==> src/rtl/vga_rx_pkg.sv <==
// vga_rx_pkg: shared FSM/edge types, counter widths, saturation limits and the
// 1280x800 raster constants used by both the timing generator and the receiver.
package vga_rx_pkg;

    typedef enum logic [1:0] {
        SEARCH  = 2'd0,
        MEASURE = 2'd1,
        LOCKED  = 2'd2
    } rx_state_t;

    typedef enum logic [1:0] {
        EV_NONE     = 2'd0,
        EV_ASSERT   = 2'd1,
        EV_DEASSERT = 2'd2
    } sync_ev_t;

    localparam int H_CNT_W = 12;
    localparam int V_CNT_W = 11;

    localparam logic [H_CNT_W-1:0] H_CNT_MAX = 12'd4095;
    localparam logic [V_CNT_W-1:0] V_CNT_MAX = 11'd2047;

    localparam int VGA_H_DISPLAY   = 1280;
    localparam int VGA_H_SYNC      = 128;
    localparam int VGA_H_SYNC_BACK = 328;
    localparam int VGA_H_TOTAL     = 1680;
    localparam int VGA_V_DISPLAY   = 800;
    localparam int VGA_V_SYNC_BACK = 28;
    localparam int VGA_V_TOTAL     = 831;
    localparam int VGA_LOCK_FRAMES = 2;

    function automatic logic [H_CNT_W-1:0] h_sat_inc(input logic [H_CNT_W-1:0] v);
        if (v == H_CNT_MAX) return v;
        else return v + 12'd1;
    endfunction

    function automatic logic [V_CNT_W-1:0] v_sat_inc(input logic [V_CNT_W-1:0] v);
        if (v == V_CNT_MAX) return v;
        else return v + 11'd1;
    endfunction

endpackage

==> src/rtl/vga_sync_receiver_if.sv <==
// vga_sync_receiver_if: incoming sync pair plus everything the receiver reports.
// master = sync source / consumer side, slave = the receiver.
interface vga_sync_receiver_if;
    import vga_rx_pkg::*;

    logic               hsync;
    logic               vsync;
    logic               locked;
    logic               pix_valid;
    logic [10:0]        pix_x;
    logic [9:0]         pix_y;
    logic               frame_start;
    logic [H_CNT_W-1:0] h_total_meas;
    logic [H_CNT_W-1:0] h_sync_meas;
    logic [V_CNT_W-1:0] v_total_meas;
    logic               sync_err;

    modport master (
        output hsync, vsync,
        input  locked, pix_valid, pix_x, pix_y, frame_start,
        input  h_total_meas, h_sync_meas, v_total_meas, sync_err
    );

    modport slave (
        input  hsync, vsync,
        output locked, pix_valid, pix_x, pix_y, frame_start,
        output h_total_meas, h_sync_meas, v_total_meas, sync_err
    );
endinterface

==> src/rtl/vga_sync_edge.sv <==
// vga_sync_edge: normalises one sync pin to asserted-high, samples it once and
// reports assert/deassert transitions of the sampled level as a one-cycle event.
module vga_sync_edge
    import vga_rx_pkg::*;
#(
    parameter int ACTIVE_LOW = 1
) (
    input  logic     clk,
    input  logic     reset,
    input  logic     sync_in,
    output sync_ev_t sync_ev
);

    logic norm_s;
    logic sample_r;
    logic prev_r;

    // Map the pin onto an asserted-high level whatever the link polarity.
    always_comb begin
        norm_s = sync_in;
        if (ACTIVE_LOW != 0) norm_s = ~sync_in;
        else norm_s = sync_in;
    end

    // Single sample register plus one cycle of history for edge detection.
    always_ff @(posedge clk) begin
        if (reset) begin
            sample_r <= 1'b0;
            prev_r   <= 1'b0;
        end else begin
            sample_r <= norm_s;
            prev_r   <= sample_r;
        end
    end

    // Classify the sampled level change; assert and deassert are exclusive.
    always_comb begin
        sync_ev = EV_NONE;
        if (sample_r && !prev_r) sync_ev = EV_ASSERT;
        else if (!sample_r && prev_r) sync_ev = EV_DEASSERT;
        else sync_ev = EV_NONE;
    end

endmodule

==> src/rtl/vga_sync_receiver.sv <==
// vga_sync_receiver: recovers VGA raster timing from hsync/vsync, locks after
// LOCK_FRAMES clean identical frames and regenerates pixel coordinates.
// Optional feature macro: VGA_RX_ERR_COUNT_EN adds a 16-bit saturating
// err_count port counting sync_err pulses (cleared only by reset).
module vga_sync_receiver
    import vga_rx_pkg::*;
#(
    parameter int H_DISPLAY       = VGA_H_DISPLAY,
    parameter int H_SYNC_BACK     = VGA_H_SYNC_BACK,
    parameter int V_DISPLAY       = VGA_V_DISPLAY,
    parameter int V_SYNC_BACK     = VGA_V_SYNC_BACK,
    parameter int LOCK_FRAMES     = VGA_LOCK_FRAMES,
    parameter int SYNC_ACTIVE_LOW = 1
) (
    input  logic               clk,
    input  logic               reset,
    vga_sync_receiver_if.slave bus
`ifdef VGA_RX_ERR_COUNT_EN
    ,
    output logic [15:0]        err_count
`endif
);

    localparam logic [11:0] H_LO     = 12'(H_SYNC_BACK);
    localparam logic [11:0] H_HI     = 12'(H_SYNC_BACK + H_DISPLAY);
    localparam logic [10:0] V_LO     = 11'(V_SYNC_BACK);
    localparam logic [10:0] V_HI     = 11'(V_SYNC_BACK + V_DISPLAY);
    localparam logic [2:0]  LOCK_TGT = 3'(LOCK_FRAMES);

    sync_ev_t    h_ev_s, v_ev_s;
    logic        h_start_s, h_end_s, v_start_s;
    rx_state_t   state_r, state_nx_s;
    logic [11:0] h_cnt_r, h_cnt_nx_s, line_len_s, h_total_r, h_sync_r;
    logic [10:0] v_line_r, v_line_nx_s, frame_len_s, v_total_r;
    logic [2:0]  match_cnt_r, match_inc_s;
    logic        have_ref_r, clean_r;
    logic        sat_s, line_bad_s, frame_ok_s, lock_err_s, pix_valid_nx_s;
    logic        locked_r, pix_valid_r, frame_start_r, sync_err_r;
    logic [10:0] pix_x_r;
    logic [9:0]  pix_y_r;

    vga_sync_edge #(.ACTIVE_LOW(SYNC_ACTIVE_LOW)) u_h_edge (
        .clk(clk), .reset(reset), .sync_in(bus.hsync), .sync_ev(h_ev_s)
    );

    vga_sync_edge #(.ACTIVE_LOW(SYNC_ACTIVE_LOW)) u_v_edge (
        .clk(clk), .reset(reset), .sync_in(bus.vsync), .sync_ev(v_ev_s)
    );

    // Decode sync events, compute next counter values and the line/frame checks.
    always_comb begin
        h_start_s   = (h_ev_s == EV_ASSERT);
        h_end_s     = (h_ev_s == EV_DEASSERT);
        v_start_s   = (v_ev_s == EV_ASSERT);
        line_len_s  = h_cnt_r + 12'd1;
        match_inc_s = match_cnt_r + 3'd1;
        frame_len_s = v_line_r;
        h_cnt_nx_s  = h_cnt_r;
        v_line_nx_s = v_line_r;
        // A frame boundary landing on a line start still counts that line.
        if (h_start_s) frame_len_s = v_line_r + 11'd1;
        else frame_len_s = v_line_r;
        if (h_start_s) h_cnt_nx_s = 12'd0;
        else h_cnt_nx_s = h_sat_inc(h_cnt_r);
        if (v_start_s) v_line_nx_s = 11'd0;
        else if (h_start_s) v_line_nx_s = v_sat_inc(v_line_r);
        else v_line_nx_s = v_line_r;
        sat_s      = (h_cnt_r == H_CNT_MAX) || (v_line_r == V_CNT_MAX);
        line_bad_s = h_start_s && have_ref_r && (line_len_s != h_total_r);
        frame_ok_s = clean_r && !line_bad_s && (frame_len_s == v_total_r);
        lock_err_s = (state_r == LOCKED) &&
                     ((h_start_s && (line_len_s != h_total_r)) ||
                      (v_start_s && (frame_len_s != v_total_r)) || sat_s);
    end

    // FSM state register.
    always_ff @(posedge clk) begin
        if (reset) state_r <= SEARCH;
        else state_r <= state_nx_s;
    end

    // FSM next-state: search for a frame edge, measure until stable, hold lock.
    always_comb begin
        state_nx_s = state_r;
        case (state_r)
            SEARCH: begin
                if (v_start_s) state_nx_s = MEASURE;
                else state_nx_s = SEARCH;
            end
            MEASURE: begin
                if (sat_s) state_nx_s = SEARCH;
                else if (v_start_s && frame_ok_s && (match_inc_s >= LOCK_TGT)) state_nx_s = LOCKED;
                else state_nx_s = MEASURE;
            end
            LOCKED: begin
                if (lock_err_s) state_nx_s = SEARCH;
                else state_nx_s = LOCKED;
            end
            default: state_nx_s = SEARCH;
        endcase
    end

    // Coordinates use next-cycle counter values so the registered outputs lag the source by two clocks.
    always_comb begin
        pix_valid_nx_s = 1'b0;
        if ((state_nx_s == LOCKED) && (h_cnt_nx_s >= H_LO) && (h_cnt_nx_s < H_HI) &&
            (v_line_nx_s >= V_LO) && (v_line_nx_s < V_HI)) pix_valid_nx_s = 1'b1;
        else pix_valid_nx_s = 1'b0;
    end

    // Raster counters, sync width capture, line reference and frame-match tracking.
    always_ff @(posedge clk) begin
        if (reset) begin
            h_cnt_r     <= 12'd0;
            v_line_r    <= 11'd0;
            h_sync_r    <= 12'd0;
            h_total_r   <= 12'd0;
            v_total_r   <= 11'd0;
            match_cnt_r <= 3'd0;
            have_ref_r  <= 1'b0;
            clean_r     <= 1'b0;
        end else begin
            h_cnt_r  <= h_cnt_nx_s;
            v_line_r <= v_line_nx_s;
            if (h_end_s) h_sync_r <= line_len_s;
            case (state_r)
                SEARCH: begin
                    match_cnt_r <= 3'd0;
                    have_ref_r  <= 1'b0;
                    clean_r     <= 1'b1;
                end
                MEASURE: begin
                    if (h_start_s && !have_ref_r) begin
                        h_total_r  <= line_len_s;
                        have_ref_r <= 1'b1;
                    end else if (line_bad_s) begin
                        clean_r <= 1'b0;
                    end
                    // Frame boundary: record length, then count a match or start over.
                    if (v_start_s) begin
                        v_total_r <= frame_len_s;
                        clean_r   <= 1'b1;
                        if (frame_ok_s) begin
                            match_cnt_r <= match_inc_s;
                        end else begin
                            match_cnt_r <= 3'd0;
                            have_ref_r  <= 1'b0;
                        end
                    end
                end
                LOCKED: begin
                    clean_r <= 1'b1;
                end
                default: begin
                    match_cnt_r <= 3'd0;
                    have_ref_r  <= 1'b0;
                end
            endcase
        end
    end

    // Registered status and pixel outputs.
    always_ff @(posedge clk) begin
        if (reset) begin
            locked_r      <= 1'b0;
            sync_err_r    <= 1'b0;
            frame_start_r <= 1'b0;
            pix_valid_r   <= 1'b0;
            pix_x_r       <= 11'd0;
            pix_y_r       <= 10'd0;
        end else begin
            locked_r      <= (state_nx_s == LOCKED);
            sync_err_r    <= lock_err_s;
            frame_start_r <= v_start_s && (state_r == LOCKED) && (state_nx_s == LOCKED);
            pix_valid_r   <= pix_valid_nx_s;
            if (pix_valid_nx_s) begin
                pix_x_r <= 11'(h_cnt_nx_s - H_LO);
                pix_y_r <= 10'(v_line_nx_s - V_LO);
            end else begin
                pix_x_r <= 11'd0;
                pix_y_r <= 10'd0;
            end
        end
    end

`ifdef VGA_RX_ERR_COUNT_EN
    logic [15:0] err_count_r;

    // Saturating count of lock losses.
    always_ff @(posedge clk) begin
        if (reset) err_count_r <= 16'd0;
        else if (lock_err_s && (err_count_r != 16'hFFFF)) err_count_r <= err_count_r + 16'd1;
        else err_count_r <= err_count_r;
    end

    assign err_count = err_count_r;
`endif

    assign bus.locked       = locked_r;
    assign bus.pix_valid    = pix_valid_r;
    assign bus.pix_x        = pix_x_r;
    assign bus.pix_y        = pix_y_r;
    assign bus.frame_start  = frame_start_r;
    assign bus.h_total_meas = h_total_r;
    assign bus.h_sync_meas  = h_sync_r;
    assign bus.v_total_meas = v_total_r;
    assign bus.sync_err     = sync_err_r;

endmodule
==> src/flat_wrapper.sv <==
// flat-port wrapper written by rule: the top's interface ports become plain ports
module vga_sync_receiver_flat import vga_rx_pkg::*;
#(
    parameter int H_DISPLAY       = VGA_H_DISPLAY,
    parameter int H_SYNC_BACK     = VGA_H_SYNC_BACK,
    parameter int V_DISPLAY       = VGA_V_DISPLAY,
    parameter int V_SYNC_BACK     = VGA_V_SYNC_BACK,
    parameter int LOCK_FRAMES     = VGA_LOCK_FRAMES,
    parameter int SYNC_ACTIVE_LOW = 1
)
  (clk, reset, bus_hsync, bus_vsync, bus_locked, bus_pix_valid, bus_pix_x, bus_pix_y, bus_frame_start, bus_h_total_meas, bus_h_sync_meas, bus_v_total_meas, bus_sync_err);
  vga_sync_receiver_if bus_i ();
  input  logic clk;
  input  logic reset;
  input wire logic [$bits(bus_i.hsync)-1:0] bus_hsync;
  input wire logic [$bits(bus_i.vsync)-1:0] bus_vsync;
  output wire logic [$bits(bus_i.locked)-1:0] bus_locked;
  output wire logic [$bits(bus_i.pix_valid)-1:0] bus_pix_valid;
  output wire logic [$bits(bus_i.pix_x)-1:0] bus_pix_x;
  output wire logic [$bits(bus_i.pix_y)-1:0] bus_pix_y;
  output wire logic [$bits(bus_i.frame_start)-1:0] bus_frame_start;
  output wire logic [$bits(bus_i.h_total_meas)-1:0] bus_h_total_meas;
  output wire logic [$bits(bus_i.h_sync_meas)-1:0] bus_h_sync_meas;
  output wire logic [$bits(bus_i.v_total_meas)-1:0] bus_v_total_meas;
  output wire logic [$bits(bus_i.sync_err)-1:0] bus_sync_err;
  assign bus_i.hsync = bus_hsync;
  assign bus_i.vsync = bus_vsync;
  assign bus_locked = bus_i.locked;
  assign bus_pix_valid = bus_i.pix_valid;
  assign bus_pix_x = bus_i.pix_x;
  assign bus_pix_y = bus_i.pix_y;
  assign bus_frame_start = bus_i.frame_start;
  assign bus_h_total_meas = bus_i.h_total_meas;
  assign bus_h_sync_meas = bus_i.h_sync_meas;
  assign bus_v_total_meas = bus_i.v_total_meas;
  assign bus_sync_err = bus_i.sync_err;
  vga_sync_receiver #(.H_DISPLAY(H_DISPLAY), .H_SYNC_BACK(H_SYNC_BACK), .V_DISPLAY(V_DISPLAY), .V_SYNC_BACK(V_SYNC_BACK), .LOCK_FRAMES(LOCK_FRAMES), .SYNC_ACTIVE_LOW(SYNC_ACTIVE_LOW)) u_core (.clk(clk), .reset(reset), .bus(bus_i));
endmodule
==> config.mk <==
export PLATFORM = ihp-sg13g2
export DESIGN_NAME = vga_sync_receiver_flat
export DESIGN_NICKNAME = d
export VERILOG_FILES = /design/src/rtl/vga_rx_pkg.sv /design/src/rtl/vga_sync_receiver_if.sv /design/src/rtl/vga_sync_edge.sv /design/src/rtl/vga_sync_receiver.sv /design/src/flat_wrapper.sv
export SDC_FILE = /design/constraint.sdc
export NUM_CORES = 1
export LEC_CHECK = 0
export CORE_ASPECT_RATIO = 0.6
export CORE_MARGIN = 20
export CORE_UTILIZATION = 57
export DETAILED_ROUTE_END_ITERATION = 6
export DONT_BUFFER_PORTS = 1
export GPL_ROUTABILITY_DRIVEN = 0
export PLACE_DENSITY = 0.86
export SETUP_SLACK_MARGIN = 0.15
export SYNTH_ARGS = -nofsm -noshare
export SYNTH_HDL_FRONTEND = slang
export SYNTH_HIERARCHICAL = 1
export SYNTH_SLANG_ARGS = --single-unit
==> constraint.sdc <==
create_clock -name clk -period 2.1 [get_ports clk]
set_clock_uncertainty 0.2 [all_clocks]
set_input_delay 0.315 -clock clk [delete_from_list [all_inputs] [get_ports clk]]
set_output_delay 0.315 -clock clk [all_outputs]
set_load 0.005 [all_outputs]
==> flow_summary_export.csv, run 1 <==
group,metric,value,unit
timing,setup_tns,-11.47,ns
timing,tightest_slew,0.519,ns
synth,synth.ff_latch_count,93,
grt,grt_antenna_before_repair,0,
timing,fin_ws,-0.472,ns
power,report.power.total,4.38,mW
setup_path,r2r_start,"u_core/u_h_edge/sample_r",
setup_path,reg2reg_to,"u_core/bus.v_total_meas[7]",
setup_path,slowest_stage,"dfrbpq_2",
placed_design,dp_slack,-0.184,ns
timing,setup_viol,33,
routing,ant_nets,0,
hold_path,min_delay_worst_endpoint,"u_core/h_cnt_r[4]",
setup_path,crit_top_cell,"buf_1",
setup_path,cp_top_family,"buffers and inverters",
synth,syn_area,0.00982,sq mm
routing,drc,0,
floorplan,die_h,142,microns
routing,routedWlPerCell,34.0,microns
floorplan,die-area,0.0297,sq mm
power,swShare,16.4,%
routing,wirelength,30200,microns
routing,drtPass1Iterations,5,
hold_path,worstHoldStart,"reset",
hold_path,hold_path.class,"input port to flop",
clocking,cts_inserted_buffers,17,
placed_design,dp_hpwl,16000,microns
clocking,clk_latency,0.30,ns
routing,vias,6297,
final_layout,finalCoreUtilization,78.3,%
timing,hold_slack,0.0361,ns
grt,grt_first_pass_wirelength,39700,microns
power,peakVddDrop,0.00400,V
synth,ys_types,36,
timing,drv_fanout,1,
power,leakagePower,339,nW
setup_path,end_kind,"flop",
setup_path,cp_num_buf_inv,16,
power,power_frac_seq,55.8,%
final_layout,multi_input_area,0.00474,sq mm
grt,grt_usage,12.0,%
setup_path,crit_fanout,3,
job,max_cap_violations,0,
power,net-switching-power,0.718,mW
timing,fmax,389,MHz
timing,period_share,122,%
clocking,htree_levels,4,
grt,grt-ovfl-total,0,
timing,drv_slew,0,
floorplan,io_pins,64,
status,violations,"fanout limit, setup timing",
routing,viasPerCell,7.09,
setup_path,ff2ff_setup_slack,-0.47,ns
synth,yosysSeqAreaShare,46.4,%
floorplan,fp.coreArea,0.0166,sq mm
setup_path,critPathArrivalTime,2.54,ns
final_layout,insertedDiodeCount,0,
floorplan,nWellTaps,0,
placed_design,io_buffers,0,
clocking,clock_sinks,93,
final_layout,syn_to_final_growth,32.5,%
clocking,tritoncts,"done",
synth,yosysWarnings,6,
timing,max_slew_margin,79.3,%
timing,hold_viol,0,
floorplan,rows,26,
setup_path,r2r_cells,22,
timing,min_period,2.57,ns
status,status,"complete, but fails checks",
final_layout,drive_above_1_share,16.3,%
hold_path,min_path_cells,2,
final_layout,nets,891,
grt,grt_start_max_net_pins,30,
power,p_comb_share,5.3,%
grt,grt_pass1_vias,5459,
power,powerDensity,337,mW/mm^2
clocking,cts_root_buf,"buf_8",
setup_path,cpPeakStageDelay,0.20,ns
setup_path,startpoint_type,"flop",
synth,avgSynthCellArea,15.9,sq um
floorplan,initial_core_util,59.1,%
final_layout,nFillCells,571,
setup_path,path_cells,"buf_1, nor2b_2, nand2b_2, nor4_2, buf_4, xor2_1, buf_1, buf_2, buf_2, buf_1, buf_1, buf_2, buf_2, buf_1, buf_1, buf_1, buf_1, buf_1, buf_1, buf_2, nor2_2, nor3_2",
power,clock_power_share,38.9,%
synth,synthesis.instances,616,
power,internal_power,3.67,mW
clocking,clk_path_buf_depth,2,
setup_path,crit_type,"flop to flop",
timing,rsz0062_at_grt,"yes",
clocking,clk_pin_slew,0.03,ns
setup_path,cp.required,2.07,ns
final_layout,seq_area,0.00457,sq mm
floorplan,die_w,209,microns
routing,drtIter0Drc,928,
## repair_timing
item / in CTS / in global routing
setup buffers: 66 / 25
gates resized for setup: 23 / 69
pin swaps: 27 / 23
endpoints found under the setup margin: 28 / 45
hold buffers: 30 / 1
endpoints found under the hold margin: 47 / 3
gates cloned: 0 / 0
## placed cells by master, fill, tap and decap left out, types with 5 or more instances in the layout
cell,instances
nor3_2,9
tiehi,93
nor2b_2,10
or2_1,6
buf_16,16
nand4_1,8
a221oi_1,5
nor2_1,106
nor3_1,30
buf_8,15
mux2_1,6
and2_1,7
o21ai_1,32
buf_1,127
a21oi_1,46
nand2_1,26
nand2b_1,17
nor4_2,27
buf_4,7
a22oi_1,6
xnor2_1,28
dlygate4sd3_1,28
nor2b_1,18
buf_2,39
dfrbpq_2,7
xor2_1,12
inv_1,21
nand3_1,14
dfrbpq_1,86
## kinds of logic after synthesis
group / Yosys count / synth area share, %
and+or+nand+nor: 307 / 30.0
AOI/OAI and AO/OA: 96 / 9.37
DFF: 93 / 46.4
buffers and inverters: 71 / 6.95
xor gates and xnor gates: 40 / 5.91
muxes: 6 / 1.11
other: 3 / 0.222
## power groups by stage
stage / clock [mW] / sequential [mW] / combinational [mW]
2_1_floorplan: 0 / 2.46 / 0.104
3_3_place_gp: 0 / 2.46 / 0.127
3_5_place_dp: 0 / 2.46 / 0.131
4_1_cts: 1.70 / 2.44 / 0.178
5_1_grt: 1.78 / 2.44 / 0.241
6_report: 1.71 / 2.45 / 0.232
## per-layer routing
layer   vias to the layer above  routed length [microns]  GRT usage, %  share of wire, %
Metal2                     2821                    12400          29.5                41
Metal1                     2612                        -             -                 -
Metal4                      104                     5000          1.97                17
Metal5                        -                      571             0               1.9
Metal3                      760                    12300          18.2                41
## registers in the layout, summed over array words and instances, names as in the netlist
signal	count
u_core/bus.frame_start	1
u_core/bus.h_sync_meas	12
u_core/bus.h_total_meas	12
u_core/bus.pix_valid	1
u_core/bus.pix_x	11
u_core/bus.pix_y	10
u_core/bus.sync_err	1
u_core/bus.v_total_meas	11
u_core/clean_r	1
u_core/h_cnt_r	12
u_core/have_ref_r	1
u_core/match_cnt_r	3
u_core/state_r	2
u_core/u_h_edge/prev_r	1
u_core/u_h_edge/sample_r	1
u_core/u_v_edge/prev_r	1
u_core/u_v_edge/sample_r	1
u_core/v_line_r	11
## final cells by class
cell class | instances | area share [%]
Clock inverter | 3 | 0.126
Clock buffer | 17 | 5.76
Timing Repair Buffer | 215 | 16.6
Multi-Input combinational cell | 449 | 36.4
Inverter | 18 | 0.753
Sequential cell | 93 | 35.1
Tie cell | 93 | 5.19
## worst register-to-register path, delay by kind of cell, from the launching register on
kind | cells | stage delay [ns]
XOR/XNOR | 1 | 0.20
buffers and inverters | 16 | 1.34
flip-flops | 1 | 0.20
AND/OR/NAND/NOR | 5 | 0.51
## cell usage after synthesis (all sizes together)
| cell type | number | area, sq um |
|---|---|---|
| nand2 | 30 | 218 |
| xnor2 | 28 | 406 |
| o21ai | 32 | 290 |
| and4 | 4 | 58.1 |
| nor2b | 28 | 276 |
| inv | 18 | 98.0 |
| a21o | 3 | 38.1 |
| or2 | 6 | 54.4 |
| a21oi | 50 | 454 |
| nand2b | 19 | 178 |
| mux2 | 6 | 109 |
| or3 | 4 | 50.8 |
| nand4 | 8 | 87.1 |
| xor2 | 12 | 174 |
| dfrbpq | 93 | 4560 |
| nand3 | 14 | 127 |
| nor2 | 110 | 802 |
| nor3 | 39 | 376 |
| buf | 53 | 584 |
| nor4 | 29 | 544 |
| and3 | 4 | 50.8 |
| nand3b | 4 | 50.8 |
| and2 | 7 | 63.5 |
| or4 | 1 | 14.5 |
| tiehi | 3 | 21.8 |
| a22oi | 6 | 65.1 |
| a221oi | 5 | 72.6 |
## metrics by stage
step	cells	area, sq um
3_5_place_dp	746	10700
4_1_cts	862	12600
6_report	888	13000
5_1_grt	888	13000
3_3_place_gp	746	10700
2_1_floorplan	706	10500
## worst max-delay path by stage
stage | from | endpoint | slack, ns | depth (start not counted)
floorplan | u_core/u_h_edge/sample_r | u_core/bus.pix_x[1] | -0.02 | 14
global placement | u_core/u_h_edge/sample_r | u_core/bus.pix_x[3] | -0.06 | 13
detailed placement | u_core/u_h_edge/sample_r | u_core/bus.pix_x[1] | -0.18 | 13
CTS | u_core/u_h_edge/prev_r | u_core/bus.pix_x[1] | -0.02 | 14
global route | u_core/u_h_edge/sample_r | u_core/bus.v_total_meas[7] | -0.49 | 22
finish | u_core/u_h_edge/sample_r | u_core/bus.v_total_meas[7] | -0.47 | 22
Note: power is estimated with default switching activity, not from simulation.
==> inputs of run 2 (changes only) <==
--- a/config.mk
+++ b/config.mk
@@ -12,7 +12,7 @@
 export DONT_BUFFER_PORTS = 1
 export GPL_ROUTABILITY_DRIVEN = 0
 export PLACE_DENSITY = 0.86
-export SETUP_SLACK_MARGIN = 0.15
+export SETUP_SLACK_MARGIN = 0.4
 export SYNTH_ARGS = -nofsm -noshare
 export SYNTH_HDL_FRONTEND = slang
 export SYNTH_HIERARCHICAL = 1
==> constraint.sdc (replaced) <==
create_clock -name clk -period 2.3 [get_ports clk]
set_clock_uncertainty 0.2 [all_clocks]
set_input_delay 0.345 -clock clk [delete_from_list [all_inputs] [get_ports clk]]
set_output_delay 0.345 -clock clk [all_outputs]
set_load 0.005 [all_outputs]
==> flow_summary_export.csv, run 2 (synthesis gave the netlist of run 1 again) <==
group,metric,value,unit
status,status,"complete, but fails checks",
status,violations,"fanout limit",
floorplan,die_w,209,microns
clocking,clock_sinks,93,
clocking,htree_levels,4,
placed_design,place_area,0.0103,sq mm
grt,grt_first_pass_wirelength,32000,microns
grt,grt-ovfl-total,0,
power,peakVddDrop,0.00692,V
routing,wirelength,21800,microns
final_layout,final_cell_mix,"nor2_1, tiehi, dfrbpq_1",
timing,setup_tns,0,ns
final_layout,final_common_cell,"nor2_1",
final_layout,fin_area,0.0119,sq mm
setup_path,crit_fanout,6,
setup_path,r2r_start,"u_core/u_h_edge/sample_r",
setup_path,end_kind,"flop",
hold_path,hold_path.class,"input port to flop",
setup_path,ff2ff_setup_slack,0.08,ns
final_layout,seq_area,0.00457,sq mm
hold_path,min_delay_worst_endpoint,"u_core/bus.sync_err",
grt,grt_antenna_before_repair,0,
floorplan,initial_core_util,59.1,%
routing,drtPass1Iterations,5,
routing,routedWlPerCell,27.7,microns
clocking,cts_inserted_buffers,17,
routing,drc,0,
timing,setup_viol,0,
setup_path,critPathArrivalTime,2.18,ns
grt,grt_pass1_vias,4754,
timing,fmax,450,MHz
timing,period_share,96.6,%
floorplan,die_h,142,microns
timing,drv_fanout,1,
clocking,clk_latency,0.30,ns
final_layout,syn_to_final_growth,20.8,%
timing,rsz0062_at_grt,"yes",
placed_design,dp_slack,-0.0499,ns
clocking,cts_root_buf,"buf_8",
setup_path,r2r_cells,14,
power,leakagePower,372,nW
timing,drv_slew,0,
final_layout,drive_above_1_share,13.1,%
routing,viasPerCell,6.32,
routing,vias,4990,
routing,drtIter0Drc,440,
clocking,tritoncts,"done",
final_layout,nFillCells,725,
grt,grt_usage,9.56,%
grt,grt_start_max_net_pins,45,
routing,ant_nets,0,
final_layout,multi_input_area,0.00466,sq mm
floorplan,nWellTaps,0,
timing,tightest_slew,0.478,ns
hold_path,min_path_cells,2,
timing,max_slew_margin,80.9,%
placed_design,io_buffers,0,
timing,fin_ws,0.0786,ns
clocking,clk_path_buf_depth,2,
final_layout,instances_no_fill,789,
setup_path,cp.required,2.26,ns
final_layout,finalCoreUtilization,71.4,%
placed_design,dp_hpwl,15600,microns
job,max_cap_violations,0,
hold_path,worstHoldStart,"reset",
floorplan,io_pins,64,
setup_path,startpoint_type,"flop",
floorplan,rows,26,
setup_path,crit_type,"flop to flop",
power,powerDensity,331,mW/mm^2
setup_path,reg2reg_to,"u_core/bus.pix_x[8]",
clocking,clk_pin_slew,0.03,ns
final_layout,nets,792,
placed_design,dp_cells,708,
floorplan,fp.coreArea,0.0166,sq mm
timing,min_period,2.22,ns
floorplan,die-area,0.0297,sq mm
timing,hold_viol,0,
final_layout,insertedDiodeCount,0,
-- run 2: cell count changes in the layout (fill, tap and decap cells not counted), moves of 3 or more --
cell           delta
buf_1            -48
buf_2            -19
buf_8             -9
dlygate4sd3_1    -22
nand2_1           +3
nand2_2           -3
nor2_1            +3
nor2_2            -3
nor2b_1           +3
nor2b_2           -3
-- run 2: routing by layer --
layer	wire length [microns]	up-vias	share of wire, %	global-route usage [%]
Metal5	193	-	0.88	0.139
Metal4	1240	19	5.7	0.341
Metal3	10400	271	48	16.6
Metal2	9960	2296	46	21.8
Metal1	-	2404	-	-
-- run 2: area by class of cell --
cell class	count	area share, %
Sequential cell	93	38.5
Timing Repair Buffer	116	9.18
Clock inverter	3	0.138
Multi-Input combinational cell	449	39.3
Inverter	18	0.841
Clock buffer	17	6.32
Tie cell	93	5.69
-- run 2: stage by stage --
step	total power, mW	hold WS, ns
2_1_floorplan	2.34	0.0752
3_3_place_gp	2.36	0.0933
3_5_place_dp	2.36	0.0984
4_1_cts	3.92	0.00646
5_1_grt	4.01	0.0217
6_report	3.92	0.0157
-- run 2: worst max-delay path by stage --
stage / from / end / cells after the start
floorplan: u_core/u_h_edge/sample_r / u_core/bus.pix_x[1] / 14
global placement: u_core/u_h_edge/sample_r / u_core/bus.pix_y[3] / 13
detailed placement: u_core/u_h_edge/sample_r / u_core/bus.pix_x[10] / 12
CTS: u_core/u_h_edge/sample_r / u_core/bus.pix_y[4] / 14
global route: u_core/u_h_edge/sample_r / u_core/bus.pix_x[8] / 14
finish: u_core/u_h_edge/sample_r / u_core/bus.pix_x[8] / 14
-- run 2: critical path: stages (launching register included) --
cell	delay [ns]
dfrbpq_2	0.20
nor2b_2	0.14
nor2b_2	0.16
buf_2	0.11
xnor2_1	0.09
mux2_1	0.14
mux2_1	0.13
nor4_2	0.16
nand3_1	0.11
buf_4	0.11
nor3_2	0.08
a22oi_1	0.11
buf_8	0.12
buf_8	0.08
nor4_2	0.13
-- run 2: where the power goes --
part,switching (mW),internal [mW],total [mW]
Combinational,0.100,0.0565,0.157
Clock,0.488,1.04,1.53
Sequential,0.0138,2.22,2.23
-- run 2: timing repair --
item	4_1_cts	5_1_grt
resized for setup	31	23
pin swaps	23	29
endpoints found under the hold margin	46	0
setup buffers	31	16
hold buffers	6	0
setup endpoints to repair	31	33
==> inputs of run 3 (changes only) <==
--- a/config.mk
+++ b/config.mk
@@ -5,9 +5,11 @@
 export SDC_FILE = /design/constraint.sdc
 export NUM_CORES = 1
 export LEC_CHECK = 0
+export CELL_PAD_IN_SITES_DETAIL_PLACEMENT = 2
+export CELL_PAD_IN_SITES_GLOBAL_PLACEMENT = 2
 export CORE_ASPECT_RATIO = 0.6
 export CORE_MARGIN = 20
-export CORE_UTILIZATION = 57
+export CORE_UTILIZATION = 38
 export DETAILED_ROUTE_END_ITERATION = 6
 export DONT_BUFFER_PORTS = 1
 export GPL_ROUTABILITY_DRIVEN = 0
==> flow_summary_export.csv, run 3 (synthesis gave the netlist of run 1 again) <==
group,metric,value,unit
floorplan,io_pins,64,
clocking,htree_levels,4,
grt,grt_use_metal2,26.2,%
hold_path,min_path_cells,2,
timing,fin_ws,-0.326,ns
timing,hold_viol,0,
floorplan,nWellTaps,0,
timing,period_share,114,%
placed_design,dp_hpwl,20300,microns
final_layout,syn_to_final_growth,29.0,%
grt,grt_usage,10.5,%
placed_design,io_buffers,0,
hold_path,worstHoldStart,"reset",
clocking,clk_latency,0.31,ns
setup_path,end_kind,"flop",
grt,grt_use_metal3,16.5,%
routing,drtIter0Drc,464,
routing,wirelength,38200,microns
final_layout,final_common_cell,"buf_1",
routing,metal2_length,19200,microns
power,peakVddDrop,0.00659,V
timing,setup_viol,32,
clocking,clock_sinks,93,
routing,drtPass1Iterations,4,
final_layout,finalCoreUtilization,50.5,%
floorplan,die_h,165,microns
floorplan,die_w,248,microns
routing,vias,5967,
grt,grt_pass1_vias,5653,
timing,min_period,2.63,ns
clocking,tritoncts,"done",
routing,wl_metal4,2690,microns
power,powerDensity,320,mW/mm^2
timing,tightest_slew,0.531,ns
final_layout,insertedDiodeCount,0,
setup_path,ff2ff_setup_slack,-0.33,ns
status,status,"complete, but fails checks",
routing,ant_nets,0,
status,violations,"fanout limit, setup timing",
clocking,cts_root_buf,"buf_8",
power,leakagePower,834,nW
floorplan,fp.coreArea,0.0251,sq mm
setup_path,crit_fanout,6,
final_layout,drive_above_1_share,16.4,%
hold_path,min_delay_worst_endpoint,"u_core/v_line_r[4]",
setup_path,r2r_start,"u_core/u_h_edge/sample_r",
clocking,clk_path_buf_depth,2,
job,max_cap_violations,0,
final_layout,instances_no_fill,864,
floorplan,initial_core_util,39.1,%
routing,metal3WireLength,16200,microns
grt,grt_antenna_before_repair,0,
grt,top_usage_layer,"Metal2",
final_layout,final_cell_mix,"buf_1, nor2_1, tiehi",
floorplan,rows,32,
setup_path,startpoint_type,"flop",
setup_path,cp.required,2.26,ns
routing,drc,0,
timing,fmax,381,MHz
setup_path,r2r_cells,14,
timing,drv_slew,0,
timing,rsz0062_at_grt,"yes",
floorplan,die-area,0.0407,sq mm
placed_design,dp_cells,722,
timing,max_slew_margin,78.8,%
timing,drv_fanout,1,
setup_path,critPathArrivalTime,2.58,ns
clocking,cts_inserted_buffers,17,
routing,routedWlPerCell,44.2,microns
final_layout,seq_area,0.00457,sq mm
final_layout,nFillCells,1596,
setup_path,reg2reg_to,"u_core/bus.pix_y[2]",
grt,grt_util_metal4,0.500,%
grt,grt_start_max_net_pins,39,
grt,grt_first_pass_wirelength,47000,microns
routing,viasPerCell,6.91,
clocking,clk_pin_slew,0.03,ns
grt,grt-ovfl-total,0,
hold_path,hold_path.class,"input port to flop",
setup_path,crit_type,"flop to flop",
final_layout,nets,867,
final_layout,multi_input_area,0.00473,sq mm
[run 3: where the power goes]
group / internal [mW] / switching (mW) / total (mW)
sequential: 2.22 / 0.0182 / 2.23
combinational: 0.0758 / 0.143 / 0.218
clock: 1.05 / 0.547 / 1.59
[run 3: area by class of cell]
| cell class | instances | share of cell area [%] |
|---|---|---|
| Clock buffer | 17 | 5.92 |
| Clock inverter | 3 | 0.129 |
| Inverter | 18 | 0.774 |
| Multi-Input combinational cell | 449 | 37.3 |
| Sequential cell | 93 | 36.1 |
| Tie cell | 93 | 5.33 |
| Timing Repair Buffer | 191 | 14.4 |
[run 3: metal layers]
layer,up-vias,part of all wire (%)
Metal1,2559,-
Metal2,3060,50
Metal3,339,42
Metal4,9,7.0
Metal5,-,0.30
[run 3: per-stage QoR]
stage                     cell area, sq um  power, mW  setup slack, ns  hold WS [ns]  setup TNS (ns)
after global placement               10400       2.37          -0.0956        0.0882           -1.02
after CTS                            12000       3.97           0.0804        0.0296               0
after global routing                 12700       4.12           -0.373        0.0372           -9.29
final                                12700       4.05           -0.326        0.0371           -7.78
after floorplan                      10500       2.34            0.176        0.0752               0
after detailed placement             10400       2.37           -0.234        0.0928           -3.75
[run 3: worst max-delay path by stage]
stage | start | endpoint | slack [ns] | cells past startpoint
floorplan | u_core/u_h_edge/sample_r | u_core/bus.pix_x[1] | 0.18 | 14
global placement | u_core/u_h_edge/sample_r | u_core/bus.pix_y[1] | -0.1 | 12
detailed placement | u_core/u_h_edge/sample_r | u_core/bus.pix_y[1] | -0.23 | 12
CTS | u_core/u_h_edge/prev_r | u_core/bus.pix_x[7] | 0.08 | 14
global route | u_core/u_h_edge/sample_r | u_core/bus.pix_y[3] | -0.37 | 14
finish | u_core/u_h_edge/sample_r | u_core/bus.pix_y[2] | -0.33 | 14
[run 3: critical path, stage by stage (launching register included)]
cell	delay, ns
dfrbpq_2	0.20
nor2b_2	0.16
nor2b_2	0.23
and3_2	0.22
xnor2_1	0.11
buf_1	0.11
xor2_1	0.14
and4_1	0.20
nand3_1	0.15
buf_2	0.14
a21oi_2	0.10
a22oi_1	0.14
buf_8	0.13
buf_2	0.10
nor4_2	0.14
[run 3: repair_timing]
action | in CTS | in global routing
hold endpoints to repair | 46 | 0
setup buffers | 68 | 36
resized for setup | 44 | 58
gates cloned | 0 | 0
pin swaps | 26 | 24
hold buffers | 11 | 0
setup endpoints to repair | 32 | 47
